## config.mk

```make
export PLATFORM = ihp-sg13g2
export DESIGN_NAME = prog_loader
export DESIGN_NICKNAME = d
export VERILOG_FILES = /design/src/rtl/prog_loader.sv
export SDC_FILE = /design/constraint.sdc
export NUM_CORES = 1
export LEC_CHECK = 0
export BUFFER_PORTS_ARGS = -buffer_cell sg13g2_buf_1
export CAP_MARGIN = 20
export CORE_UTILIZATION = 51
export DETAILED_ROUTE_END_ITERATION = 10
export GPL_TIMING_DRIVEN = 0
export PLACE_DENSITY = 0.78
export SLEW_MARGIN = 20
export SYNTH_ARGS = -nofsm -noshare
export SYNTH_HDL_FRONTEND = slang
export SYNTH_SLANG_ARGS = --single-unit
export TNS_END_PERCENT = 30
```

## constraint.sdc

```tcl
create_clock -name Clk -period 1.5 [get_ports Clk]
set_input_delay 0.375 -clock Clk [delete_from_list [all_inputs] [get_ports Clk]]
set_output_delay 0.375 -clock Clk [all_outputs]
set_load 0.1 [all_outputs]
```

## src/rtl/prog_loader.sv

```systemverilog
// prog_loader: fills instruction memory from a host byte stream.
//   A load is a 4-byte big-endian word count N followed by N big-endian
//   32-bit instruction words. Word i is written at address BASE+i.
//   The CPU is held while a load is running, and it stays held after an
//   illegal length.
// Ports:
//   Clk, Rst        clock; synchronous active-low reset
//   Start           one-cycle load request (honoured in IDLE and ERR)
//   In_Data/Valid   host byte stream; In_Ready is high in LEN and DATA
//   Wr_En/Addr/Data instruction memory write port (one-cycle strobe)
//   Cpu_Hold        keeps the CPU in reset while high
//   Done            one-cycle pulse when a load completes
//   Error           sticky illegal-length flag, cleared by Start
module prog_loader #(
    parameter int unsigned DEPTH  = 256,
    parameter int unsigned ADDR_W = 32,
    parameter int unsigned BASE   = 0
) (
    input  logic              Clk,
    input  logic              Rst,
    input  logic              Start,
    input  logic [7:0]        In_Data,
    input  logic              In_Valid,
    output logic              In_Ready,
    output logic              Wr_En,
    output logic [ADDR_W-1:0] Wr_Addr,
    output logic [31:0]       Wr_Data,
    output logic              Cpu_Hold,
    output logic              Done,
    output logic              Error
);

    localparam int unsigned IDX_W = $clog2(DEPTH) + 1;

    typedef enum logic [2:0] {
        S_IDLE,
        S_LEN,
        S_DATA,
        S_DONE,
        S_ERR
    } state_t;

    state_t              state_q,    state_d;
    logic [1:0]          byte_cnt_q, byte_cnt_d;
    logic [23:0]         shift_q,    shift_d;
    logic [IDX_W-1:0]    word_idx_q, word_idx_d;
    logic [IDX_W-1:0]    len_q,      len_d;
    logic                in_ready_q, in_ready_d;
    logic                wr_en_q,    wr_en_d;
    logic [ADDR_W-1:0]   wr_addr_q,  wr_addr_d;
    logic [31:0]         wr_data_q,  wr_data_d;
    logic                cpu_hold_q, cpu_hold_d;
    logic                done_q,     done_d;
    logic                error_q,    error_d;

    logic                accept;
    logic [31:0]         word;
    logic                len_ok;

    always_comb begin
        accept = In_Valid && in_ready_q;
        // The first three bytes of a word sit in shift_q; the fourth arrives live.
        word   = {shift_q, In_Data};
        len_ok = (word != '0) && (word <= 32'(DEPTH));

        state_d    = state_q;
        byte_cnt_d = byte_cnt_q;
        shift_d    = shift_q;
        word_idx_d = word_idx_q;
        len_d      = len_q;
        wr_en_d    = 1'b0;
        wr_addr_d  = wr_addr_q;
        wr_data_d  = wr_data_q;

        case (state_q)
            S_IDLE, S_ERR: begin
                if (Start) begin
                    state_d    = S_LEN;
                    byte_cnt_d = '0;
                end
            end
            S_LEN: begin
                if (accept) begin
                    shift_d    = word[23:0];
                    byte_cnt_d = byte_cnt_q + 2'd1;
                    if (byte_cnt_q == 2'd3) begin
                        if (len_ok) begin
                            state_d    = S_DATA;
                            len_d      = word[IDX_W-1:0];
                            word_idx_d = '0;
                        end else begin
                            state_d = S_ERR;
                        end
                    end
                end
            end
            S_DATA: begin
                if (accept) begin
                    shift_d    = word[23:0];
                    byte_cnt_d = byte_cnt_q + 2'd1;
                    if (byte_cnt_q == 2'd3) begin
                        wr_en_d    = 1'b1;
                        wr_addr_d  = ADDR_W'(BASE) + ADDR_W'(word_idx_q);
                        wr_data_d  = word;
                        word_idx_d = word_idx_q + IDX_W'(1);
                        if (word_idx_q == len_q - IDX_W'(1)) begin
                            state_d = S_DONE;
                        end
                    end
                end
            end
            S_DONE: begin
                state_d = S_IDLE;
            end
            default: begin
                state_d = S_IDLE;
            end
        endcase

        // Status outputs are registered copies of the next state's decode,
        // so each appears in the same cycle as the state it belongs to.
        in_ready_d = (state_d == S_LEN) || (state_d == S_DATA);
        cpu_hold_d = (state_d == S_LEN) || (state_d == S_DATA) || (state_d == S_ERR);
        done_d     = (state_d == S_DONE);
        error_d    = (state_d == S_ERR);
    end

    always_ff @(posedge Clk) begin
        if (!Rst) begin
            state_q    <= S_IDLE;
            byte_cnt_q <= '0;
            shift_q    <= '0;
            word_idx_q <= '0;
            len_q      <= '0;
            in_ready_q <= 1'b0;
            wr_en_q    <= 1'b0;
            wr_addr_q  <= '0;
            wr_data_q  <= '0;
            cpu_hold_q <= 1'b0;
            done_q     <= 1'b0;
            error_q    <= 1'b0;
        end else begin
            state_q    <= state_d;
            byte_cnt_q <= byte_cnt_d;
            shift_q    <= shift_d;
            word_idx_q <= word_idx_d;
            len_q      <= len_d;
            in_ready_q <= in_ready_d;
            wr_en_q    <= wr_en_d;
            wr_addr_q  <= wr_addr_d;
            wr_data_q  <= wr_data_d;
            cpu_hold_q <= cpu_hold_d;
            done_q     <= done_d;
            error_q    <= error_d;
        end
    end

    assign In_Ready = in_ready_q;
    assign Wr_En    = wr_en_q;
    assign Wr_Addr  = wr_addr_q;
    assign Wr_Data  = wr_data_q;
    assign Cpu_Hold = cpu_hold_q;
    assign Done     = done_q;
    assign Error    = error_q;

endmodule

```

## ihp-sg13g2_excerpts/config.mk

```make
# From ihp-sg13g2/config.mk (excerpt)
# A value set with ?= is a default, which the design's own settings replace.
export DONT_USE_CELLS += \
sg13g2_lgcp_1 \
sg13g2_sighold \
sg13g2_slgcp_1 \
sg13g2_dfrbp_2
export IO_PLACER_V ?= Metal2
export IO_PLACER_H ?= Metal3
export CORE_MARGIN ?= 17.5
export PLACE_DENSITY ?= 0.65
export MIN_ROUTING_LAYER    ?= Metal2
export MAX_ROUTING_LAYER    ?= Metal5
```

## ihp-sg13g2_excerpts/tech.lef

```lef
# From ihp-sg13g2/lef/sg13g2_tech.lef (excerpt)
LAYER Metal2
  TYPE ROUTING ;
  DIRECTION VERTICAL ;
  PITCH 0.48 ;
  WIDTH 0.20 ;
END Metal2
LAYER Metal3
  TYPE ROUTING ;
  DIRECTION HORIZONTAL ;
  PITCH 0.42 ;
  WIDTH 0.20 ;
END Metal3
LAYER Metal4
  TYPE ROUTING ;
  DIRECTION VERTICAL ;
  PITCH 0.48 ;
  WIDTH 0.20 ;
END Metal4
LAYER Metal5
  TYPE ROUTING ;
  DIRECTION HORIZONTAL ;
  PITCH 0.42 ;
  WIDTH 0.20 ;
END Metal5
# From ihp-sg13g2/lef/sg13g2_stdcell.lef (excerpt)
SITE CoreSite
  CLASS CORE ;
  SIZE 0.48 BY 3.78 ;
END CoreSite
```

## ihp-sg13g2_excerpts/setRC.tcl

```tcl
# From ihp-sg13g2/setRC.tcl (excerpt)
# Resistance in kohm and capacitance in pF, per um of wire. Final timing uses extracted values instead.
set_layer_rc -layer Metal2 -resistance 2.53519E-03 -capacitance 1.69121E-04
set_layer_rc -layer Metal3 -resistance 1.54329E-03 -capacitance 1.82832E-04
set_layer_rc -layer Metal4 -resistance 6.31424E-04 -capacitance 1.66454E-04
set_layer_rc -layer Metal5 -resistance 6.84051E-04 -capacitance 8.57431E-05
set_wire_rc -signal -resistance 2.07259E-03 -capacitance 1.73072E-04
set_wire_rc -clock -resistance 2.48603E-03 -capacitance 1.44812E-04
```

## ihp-sg13g2_excerpts/cells.lib

```liberty
/* Excerpt of the cell library that the flow read, with its values unchanged. It holds, for a
   selection of cell families, the type with the most instances after synthesis of run 1. It also
   covers part of the worst setup path after layout of run 1. Some of that path's arcs have their
   delay table, with only the index points near the path's slews and loads. Of an arc's conditions,
   only those that set its delay on the path are kept. Everything else is left out. */
/* ihp-sg13g2/lib/sg13g2_stdcell_typ_1p20V_25C.lib */
library (sg13g2_stdcell_typ_1p20V_25C) {
  delay_model : table_lookup;
  capacitive_load_unit (1,pf);
  leakage_power_unit : "1pW";
  time_unit : "1ns";
  voltage_unit : "1V";
  input_threshold_pct_fall : 50;
  input_threshold_pct_rise : 50;
  nom_temperature : 25;
  nom_voltage : 1.2;
  output_threshold_pct_fall : 50;
  output_threshold_pct_rise : 50;
  slew_lower_threshold_pct_fall : 20;
  slew_lower_threshold_pct_rise : 20;
  slew_upper_threshold_pct_fall : 80;
  slew_upper_threshold_pct_rise : 80;
  operating_conditions (sg13g2_stdcell_typ_1p20V_25C) {
    process : 1;
    temperature : 25;
    voltage : 1.2;
  }
  lu_table_template (TIMING_DELAY_7x7ds1) {
    variable_1 : input_net_transition;
    variable_2 : total_output_net_capacitance;
  }
  cell (sg13g2_a21oi_1) {
    area : 9.072;
    cell_leakage_power : 114.477;
    pin (Y) {
      direction : "output";
      function : "!((A1*A2)+B1)";
    }
    pin (A1) {
      direction : "input";
      capacitance : 0.00301392;
    }
    pin (A2) {
      direction : "input";
      capacitance : 0.00304949;
    }
    pin (B1) {
      direction : "input";
      capacitance : 0.00287829;
    }
  }
  cell (sg13g2_and2_1) {
    area : 9.072;
    cell_leakage_power : 137.61;
    pin (X) {
      direction : "output";
      function : "(A*B)";
    }
    pin (A) {
      direction : "input";
      capacitance : 0.00254256;
    }
    pin (B) {
      direction : "input";
      capacitance : 0.00253612;
    }
  }
  cell (sg13g2_buf_1) {
    area : 7.2576;
    cell_leakage_power : 110.317;
    pin (X) {
      direction : "output";
      function : "A";
    }
    pin (A) {
      direction : "input";
      capacitance : 0.00226339;
    }
  }
  cell (sg13g2_buf_8) {
    area : 23.5872;
    pin (X) {
      direction : "output";
      function : "A";
      timing () {
        related_pin : "A";
        timing_sense : positive_unate;
        timing_type : combinational;
        cell_fall (TIMING_DELAY_7x7ds1) {
          index_1 ("0.0186, 0.0966");
          index_2 ("0.001, 0.1872");
          values ( \
            "0.0630408, 0.128584", \
            "0.100198, 0.166951" \
          );
        }
      }
    }
    pin (A) {
      direction : "input";
      capacitance : 0.00856578;
    }
  }
  cell (sg13g2_dfrbpq_1) {
    area : 48.9888;
    cell_leakage_power : 510.516;
    pin (Q) {
      direction : "output";
      function : "IQ";
      timing () {
        related_pin : "CLK";
        timing_sense : non_unate;
        timing_type : rising_edge;
        cell_fall (TIMING_DELAY_7x7ds1) {
          index_1 ("0.0186, 0.0966");
          index_2 ("0.0234, 0.039");
          values ( \
            "0.209118, 0.243731", \
            "0.246853, 0.281603" \
          );
        }
      }
    }
    pin (CLK) {
      direction : "input";
      capacitance : 0.00276968;
    }
    pin (D) {
      direction : "input";
      capacitance : 0.00141962;
    }
    pin (RESET_B) {
      direction : "input";
      capacitance : 0.00508666;
    }
    ff (IQ,IQN) {
      clear : "RESET_B'";
      clocked_on : "CLK";
      next_state : "D";
    }
  }
  cell (sg13g2_mux2_1) {
    area : 18.144;
    pin (X) {
      direction : "output";
      function : "(!S*A0)+(S*A1)";
      timing () {
        related_pin : "S";
        timing_sense : negative_unate;
        timing_type : combinational;
        when : "(A0 * !A1)";
        cell_fall (TIMING_DELAY_7x7ds1) {
          index_1 ("0.0966, 0.174, 0.3294");
          index_2 ("0.001, 0.0234, 0.039");
          values ( \
            "0.171992, 0.237997, 0.274246", \
            "0.193266, 0.259153, 0.295551", \
            "0.223782, 0.289763, 0.326061" \
          );
        }
      }
    }
    pin (A0) {
      direction : "input";
      capacitance : 0.00278055;
    }
    pin (A1) {
      direction : "input";
      capacitance : 0.00288461;
    }
    pin (S) {
      direction : "input";
      capacitance : 0.00505031;
    }
  }
  cell (sg13g2_nand2_1) {
    area : 7.2576;
    cell_leakage_power : 81.2456;
    pin (Y) {
      direction : "output";
      function : "!(A*B)";
    }
    pin (A) {
      direction : "input";
      capacitance : 0.00288593;
    }
    pin (B) {
      direction : "input";
      capacitance : 0.00297812;
    }
  }
  cell (sg13g2_nor4_2) {
    area : 21.7728;
    pin (Y) {
      direction : "output";
      function : "!(A+B+C+D)";
      timing () {
        related_pin : "B";
        timing_sense : negative_unate;
        timing_type : combinational;
        cell_rise (TIMING_DELAY_7x7ds1) {
          index_1 ("0.0966, 0.174");
          index_2 ("0.001, 0.0468");
          values ( \
            "0.131772, 0.407908", \
            "0.148284, 0.429142" \
          );
        }
      }
    }
    pin (A) {
      direction : "input";
      capacitance : 0.00575888;
    }
    pin (B) {
      direction : "input";
      capacitance : 0.00571716;
    }
    pin (C) {
      direction : "input";
      capacitance : 0.00567206;
    }
    pin (D) {
      direction : "input";
      capacitance : 0.00553397;
    }
  }
}
```

# Use of the excerpt's cells after synthesis of run 1
# synth_cell_usage
cell,count,total_area_um2
nand2_1,116,841.9
dfrbpq_1,92,4507.0
a21oi_1,75,680.4
buf_1,49,355.6
and2_1,20,181.4
mux2_1,16,290.3
buf_8,6,141.5
nor4_2,6,130.6
types not in the excerpt (27),128,1288.2
all cells,508,8417.0

# Slew, load and delay along the final worst setup path of run 1
# Extracted parasitics: loads include the wires, and delays are computed at the effective capacitance, not at the whole load.
# layout_launch
path_kind,register to register
launch_clk_at_ns,0.3350
# layout_path_arcs
cell,pins,edges,input_wire_delay_ns,in_slew_ns,fanout,load_cap_pF,cell_delay_ns
dfrbpq_1,CLK->Q,rise->fall,0.0000,0.0358,4,0.0237,0.2178
nor4_2,C->Y,fall->rise,0.0005,0.0785,1,0.0052,0.1350
nand4_1,D->Y,rise->fall,0.0001,0.1088,1,0.0082,0.1704
nor4_2,B->Y,fall->rise,0.0001,0.1317,1,0.0082,0.1827
buf_4,A->X,rise->rise,0.0001,0.1343,5,0.0278,0.1492
a21oi_2,A2->Y,rise->fall,0.0008,0.0474,3,0.0168,0.0856
buf_8,A->X,fall->fall,0.0002,0.0720,8,0.0426,0.1030
nor4_2,A->Y,fall->rise,0.0007,0.0319,1,0.0112,0.1769
mux2_1,S->X,rise->fall,0.0002,0.1740,1,0.0043,0.2029
# layout_capture
t_arrival_ns,1.7612
required_ns,1.7162
setup_slack_ns,-0.0451

==> results.md, run 1 <==
* Largest net degree at the start of global routing at 17
* Total gr overflow at 0
* Netlist cell types at 35
* Row cnt at 33
* Initial antenna violation count at 0
* WP data required at 1.72 ns
* Setup Skew at 0.00731 ns
* Core area at 16000 um^2
* Number of antenna diodes at 0
* DRC at 0
* Die Ht at 163 um
* # Max-Cap Violations at 0
* Clock tree buffer depth at 2
* Rel. slew slack at 82.6%
* Status: finished, violations left
* #FFs+latches synth at 92
* Routed WL per cell at 21.9 um
* Max rail drop VDD at 6130 uV
* Crit-path max FO at 8
* Pwr per Cell Area at 488 nW/um^2
* Share of layout cells above drive strength 1 at 8.27%
* Vias per cell at 5.33
* First-pass GRT wire length at 26.3 mm
* Layout fillers at 819
* Clk Latency, worst-skew pair at 0.33 ns
* Setup Viol. Count Final at 7
* Clk root buf: buf_4
* Final nets at 749
* Count of buffers from port buffering at 56
* Post-Route WL at 16.4 mm
* Mapped cell area at 8420 um^2
* Seq/Total Area, Yosys at 53.5%
* Worst EP arrival at 1.76 ns
* Final worst slack at -0.0451 ns
* Yosys warns at 1
* Post-Route Utilization at 66.1%
* Well-Tap Cells at 0
* Setup TNS at -0.0792 ns
* GRT Resource Usage Total at 8.63%
* WS Path Type: reg -> reg
* Number of I/O pins at 81
* RSZ-0062 raised after global routing: true
* Crit. End Element: flip-flop
* Sink Count at 92
* Htree depth at 4
* DRT Pass-1 Iters at 5
* Number of global-route vias before repair at 4108
* Min Clock Period, post-route at 1.55 ns
* Area grow syn2layout at 25.5%
* Initial core utilization at 52.7%
* Startpoint types: flip-flop
* Clock transition at path regs at 0.04 ns
* Top_reg_cell synth: dfrbpq_1
* Dominant cells by area after synthesis: dfrbpq_1, nand2_1, a21oi_1, buf_1, mux2_1
* Worst-margin pin slew at 0.437 ns
* Via count at 3999
* Period utilisation layout at 103%
* Hpwl dp at 12.8 mm
* Initial DRC count at 305
* Register area at 4520 um^2
* Antenna Violating Nets Remaining at 0
* Full die area at 26700 um^2
* Area occupied by multi-input gates at 3340 um^2
* Count leader, synth: nand2_1
* Placer Congestion at 0.526
* CTS tree: done
* Top-area cell type share of the netlist area at 53.5%
* Die W at 163 um
* Failing checks: max-fanout violations, negative setup slack
* Final count of hold timing violations at 0
* Hold crit path type: in -> reg
* Leak at 0.387 uW
* Max-fanout violation count at 1
* Hold_ws at 0.291 ns
* Post-Syn Instances at 508
* Slew Limit Fails at 0
* Num CTS Buffers at 17
* Synth area leader: dfrbpq_1
* Commonest cells in the netlist: nand2_1, dfrbpq_1, a21oi_1
* Max frequency at 647 MHz
* Mean Syn Cell Area at 16.6 um^2
[final timing paths]
| kind | start | to | depth (start not counted) | slack (ns) |
|---|---|---|---|---|
| worst min-delay path | Rst | word_idx_q[0]$_SDFFE_PN0P_ | 3 | 0.29 |
| worst max-delay path | shift_q[13]$_SDFFE_PN0P_ | word_idx_q[5]$_SDFFE_PN0P_ | 8 | -0.05 |
| worst min register to register | Wr_Data[23]$_SDFFE_PN0P_ | Wr_Data[23]$_SDFFE_PN0P_ | 2 | 0.29 |
| worst max register to register | shift_q[13]$_SDFFE_PN0P_ | word_idx_q[5]$_SDFFE_PN0P_ | 8 | -0.05 |
[per-layer routing]
| layer | wire length, um | vias up | global-route usage, % |
|---|---|---|---|
| Metal1 | - | 2103 | - |
| Metal5 | 0 | - | 0 |
| Metal2 | 8110 | 1767 | 21.4 |
| Metal4 | 709 | 0 | 0 |
| Metal3 | 7620 | 129 | 13.9 |
[cell usage in the layout (no fill, tap or decap), types with 2 or more instances in the layout]
master,Yosys,final
buf_8,6,23
xor2_1,4,4
nor3_1,8,7
o21ai_1,9,9
nand2b_1,26,26
or3_1,3,3
tiehi,1,92
dfrbpq_2,0,8
tielo,1,23
and2_1,20,20
nor2b_1,9,9
nand2_1,116,115
dfrbpq_1,92,84
a21oi_1,75,75
nand3_1,4,4
nor2_1,11,10
nor4_1,11,6
buf_2,0,4
nand2_2,1,2
and4_1,4,4
inv_1,10,14
nand4_1,3,3
mux2_1,16,16
nor4_2,6,11
nor3_2,1,2
buf_4,5,9
xnor2_1,2,2
nand3b_1,5,5
a221oi_1,3,3
buf_1,49,149
[timing repair]
action	CTS	global route
endpoints found under the setup margin	26	31
gates resized for setup	10	17
hold buffers	0	0
setup buffers	3	12
pin swaps	2	11
[through the flow]
step,total power (uW),std cells,setup slack (ns),cell area [um^2]
2_1_floorplan,3590,621,-0.0247,9240
3_3_place_gp,3630,677,-0.387,9650
3_5_place_dp,3650,703,-0.498,9830
4_1_cts,5160,738,0.00943,10400
5_1_grt,5310,750,-0.161,10600
6_report,5160,750,-0.0451,10600
[critical path, cell delays in order, from the launching register on]
cell	delay (ns)
dfrbpq_1	0.22
nor4_2	0.13
nand4_1	0.17
nor4_2	0.18
buf_4	0.15
a21oi_2	0.09
buf_8	0.10
nor4_2	0.18
mux2_1	0.20
[kinds of logic after synthesis]
group / Yosys count / share of synthesized area (%)
XOR/XNOR: 6 / 1.03
flip-flops: 92 / 53.5
buffers and inverters: 70 / 7.42
AND/OR/NAND/NOR: 232 / 24.4
other: 2 / 0.172
AO/OA/AOI/OAI: 90 / 10.0
multiplexers: 16 / 3.45
[power by group]
part	total [uW]	internal, uW	switching [uW]
Sequential	3340	3330	5.77
Combinational	306	64.8	241
Clock	1520	894	622
[final cells by class]
class / count / area share [%]
sequential: 92 / 42.8
multi-input combinational: 344 / 31.6
tie: 115 / 7.90
timing repair buffer: 97 / 7.06
buffer: 60 / 5.43
clock buffer: 28 / 4.47
inverter: 10 / 0.515
clock inverter: 4 / 0.206
[registers in the layout (all words and copies together) (netlist names)]
signal	cells
Wr_Data	32
shift_q	24
Wr_Addr	9
len_q	9
word_idx_q	9
state_q	3
byte_cnt_q	2
Cpu_Hold	1
Done	1
In_Ready	1
Wr_En	1
No activity file was read; power rests on OpenSTA's default activity.
==> run 2: changes to the inputs <==
--- a/config.mk
+++ b/config.mk
@@ -7,6 +7,7 @@
 export LEC_CHECK = 0
 export BUFFER_PORTS_ARGS = -buffer_cell sg13g2_buf_1
 export CAP_MARGIN = 20
+export CORE_MARGIN = 20
 export CORE_UTILIZATION = 51
 export DETAILED_ROUTE_END_ITERATION = 10
 export GPL_TIMING_DRIVEN = 0
==> run 2 against run 1 <==
The flow still finishes with violations (max-fanout violations, negative setup slack). Fmax rose by 1.8%. Final cell count shrank 0.93%. Non-clock buffer count is 7 lower. Critical path type unchanged. Critical endpoint unchanged. Flip-flop and latch count did not move. Via count increased by 0.13%. Combinational power is essentially flat. Register-to-register slack improved by 0.03 ns. Core utilization down 0.50 points. Sequential power barely moved. Largest power group unchanged. Power increased by 0.56%. Worst setup slack gained 0.027 ns.
==> results.md, run 2 (synthesis results as in run 1) <==
* DRC at 0 (unchanged)
* Die W at 168 um (was 163 um)
* Antenna Violating Nets Remaining at 0 (unchanged)
* Final nets at 742 (was 749)
* Crit. End Element: flip-flop (unchanged)
* Max-fanout violation count at 1 (unchanged)
* Clock tree buffer depth at 2 (unchanged)
* # Max-Cap Violations at 0 (unchanged)
* Via count at 4004 (was 3999)
* Status: finished, violations left (unchanged)
* Vias per cell at 5.39 (was 5.33)
* Full die area at 28400 um^2 (was 26700 um^2)
* Final count of hold timing violations at 0 (unchanged)
* Hold_ws at 0.277 ns (was 0.291 ns)
* Well-Tap Cells at 0 (unchanged)
* Slowest CP cell: dfrbpq_1 (unchanged)
* Most frequent cells in the layout: buf_1, nand2_1, tiehi (unchanged)
* Die Ht at 168 um (was 163 um)
* Startpoint types: flip-flop (unchanged)
* Period utilisation layout at 101% (was 103%)
* Worst reg2reg path endpoint: word_idx_q[5]$_SDFFE_PN0P_ (unchanged)
* Number of antenna diodes at 0 (unchanged)
* Worst reg-to-reg path cell count at 8 (unchanged)
* RSZ-0062 raised after global routing: true (unchanged)
* Leak at 0.391 uW (was 0.387 uW)
* Clk Latency, worst-skew pair at 0.34 ns (was 0.33 ns)
* Crit path cell chain: nor3_1 -> nand4_1 -> nor4_2 -> buf_2 -> a21oi_2 -> buf_8 -> nor4_2 -> mux2_1 (was nor4_2 -> nand4_1 -> nor4_2 -> buf_4 -> a21oi_2 -> buf_8 -> nor4_2 -> mux2_1)
* Num CTS Buffers at 17 (unchanged)
* Hpwl dp at 13.3 mm (was 12.8 mm)
* Failing checks: max-fanout violations, negative setup slack (unchanged)
* CTS tree: done (unchanged)
* Htree depth at 4 (unchanged)
* WP data required at 1.73 ns (was 1.72 ns)
* Number of global-route vias before repair at 4092 (was 4108)
* Slew Limit Fails at 0 (unchanged)
* Count of buffers from port buffering at 56 (unchanged)
* Min Clock Period, post-route at 1.52 ns (was 1.55 ns)
* Area grow syn2layout at 24.6% (was 25.5%)
* R2R Setup Slk at -0.02 ns (was -0.05 ns)
* WS Path Type: reg -> reg (unchanged)
* Worst-margin pin slew at 0.446 ns (was 0.437 ns)
* Post-Route WL at 17.1 mm (was 16.4 mm)
* Core area at 16000 um^2 (unchanged)
* Total gr overflow at 0 (unchanged)
* Number of I/O pins at 81 (unchanged)
* Min-delay src: In_Data[6] (was Rst)
* Max FFs per register at 32 (unchanged)
* Pre-CTS WS at -0.504 ns (was -0.498 ns)
* Placed inst area at 9830 um^2 (unchanged)
* Share of layout cells above drive strength 1 at 7.94% (was 8.27%)
* Critical path buffer and inverter count at 2 (unchanged)
* Initial core utilization at 52.7% (unchanged)
* Max frequency at 659 MHz (was 647 MHz)
* Worst hold path stage count at 3 (unchanged)
* Setup TNS at -0.0617 ns (was -0.0792 ns)
* Max rail drop VDD at 8200 uV (was 6130 uV)
* Most frequent CP cell: nor4_2 (unchanged)
* First-pass GRT wire length at 27.2 mm (was 26.3 mm)
* Largest net degree at the start of global routing at 17 (unchanged)
* Post-Route Utilization at 65.6% (was 66.1%)
* Setup Viol. Count Final at 5 (was 7)
* DRT Pass-1 Iters at 4 (was 5)
* Commonest non-fill, non-tap cell in the layout: buf_1 (unchanged)
* Routed WL per cell at 23.0 um (was 21.9 um)
* Pwr per Cell Area at 495 nW/um^2 (was 488 nW/um^2)
* Hold crit path type: in -> reg (unchanged)
* Initial DRC count at 246 (was 305)
* Critical path's top delay family: simple AND/OR/NAND/NOR gates (unchanged)
* Placer Congestion at 0.536 (was 0.526)
* Setup Skew at 0.00700 ns (was 0.00731 ns)
* Final worst slack at -0.0183 ns (was -0.0451 ns)
* Sink Count at 92 (unchanged)
* Initial antenna violation count at 0 (unchanged)
* RR Startpoint: shift_q[10]$_SDFFE_PN0P_ (was shift_q[13]$_SDFFE_PN0P_)
* Clk root buf: buf_4 (unchanged)
* Crit-path max FO at 8 (unchanged)
* GRT Resource Usage Total at 8.38% (was 8.63%)
* Final non-filler cell area at 10500 um^2 (was 10600 um^2)
* Clock transition at path regs at 0.04 ns (about the same)
* Delay of the slowest critical-path stage at 0.21 ns (was 0.22 ns)
* Endpoint, Worst Hold: shift_q[6]$_SDFFE_PN0P_ (was word_idx_q[0]$_SDFFE_PN0P_)
* Row cnt at 33 (unchanged)
* Rel. slew slack at 82.2% (was 82.6%)
* Worst EP arrival at 1.74 ns (was 1.76 ns)
==> run 2: cell count changes in the layout (fill, tap and decap cells not counted), sizes merged <==
| cell | before | now |
|---|---|---|
| buf | 185 | 178 |
==> run 2: through the flow <==
step                      std cells  total power [uW]
after global routing            743              5330
after detailed placement        703              3650
after CTS                       743              5210
after floorplan                 621              3590
after global placement          677              3630
final                           743              5190
==> run 2: per-layer routing <==
metal	track usage [%]	up-vias	wire length, um	share of wire (%)
Metal5	0	-	5	0.029
Metal4	0.177	2	577	3.4
Metal3	13.3	101	7710	45
Metal2	21.0	1814	8800	51
Metal1	-	2087	-	-
==> run 2: power breakdown <==
group / internal (uW) / switching (uW) / total (uW)
sequential: 3330 / 5.81 / 3330
combinational: 63.1 / 243 / 306
clock: 896 / 650 / 1550
==> run 2: worst reg2reg max path: stages (launching register included) <==
cell      delay [ns]
dfrbpq_1        0.21
nor3_1          0.17
nand4_1         0.17
nor4_2          0.20
buf_2           0.14
a21oi_2         0.08
buf_8           0.10
nor4_2          0.15
mux2_1          0.19
==> run 2: worst max-delay path by stage <==
stage	startpoint	endpoint	slack, ns	depth (start not counted)
2_1_floorplan	In_Data[0]	word_idx_q[8]$_SDFFE_PN0P_	-0.02	6
3_3_place_gp	In_Data[0]	word_idx_q[6]$_SDFFE_PN0P_	-0.39	7
3_5_place_dp	In_Data[0]	len_q[1]$_SDFFE_PN0P_	-0.50	9
4_1_cts	shift_q[10]$_SDFFE_PN0P_	word_idx_q[6]$_SDFFE_PN0P_	0.002	8
5_1_grt	shift_q[12]$_SDFFE_PN0P_	word_idx_q[1]$_SDFFE_PN0P_	-0.10	8
6_report	shift_q[10]$_SDFFE_PN0P_	word_idx_q[5]$_SDFFE_PN0P_	-0.02	8
==> run 2: repair_timing <==
action,in CTS,in global routing
setup buffers,8,0
hold buffers,0,0
pin swaps,4,4
cloned,0,0
setup endpoints to repair,39,26
resized for setup,18,4
==> run 2: final cells by class <==
cell class / instances / area (um^2)
clock inverters: 4 / 21.8
tie cells: 115 / 835
flip-flops and latches: 92 / 4520
clock buffers: 28 / 472
inverters: 10 / 54.4
plain buffers: 60 / 572
repair buffers: 90 / 686
multi-input cells: 344 / 3320
fillers: 819 / 5500
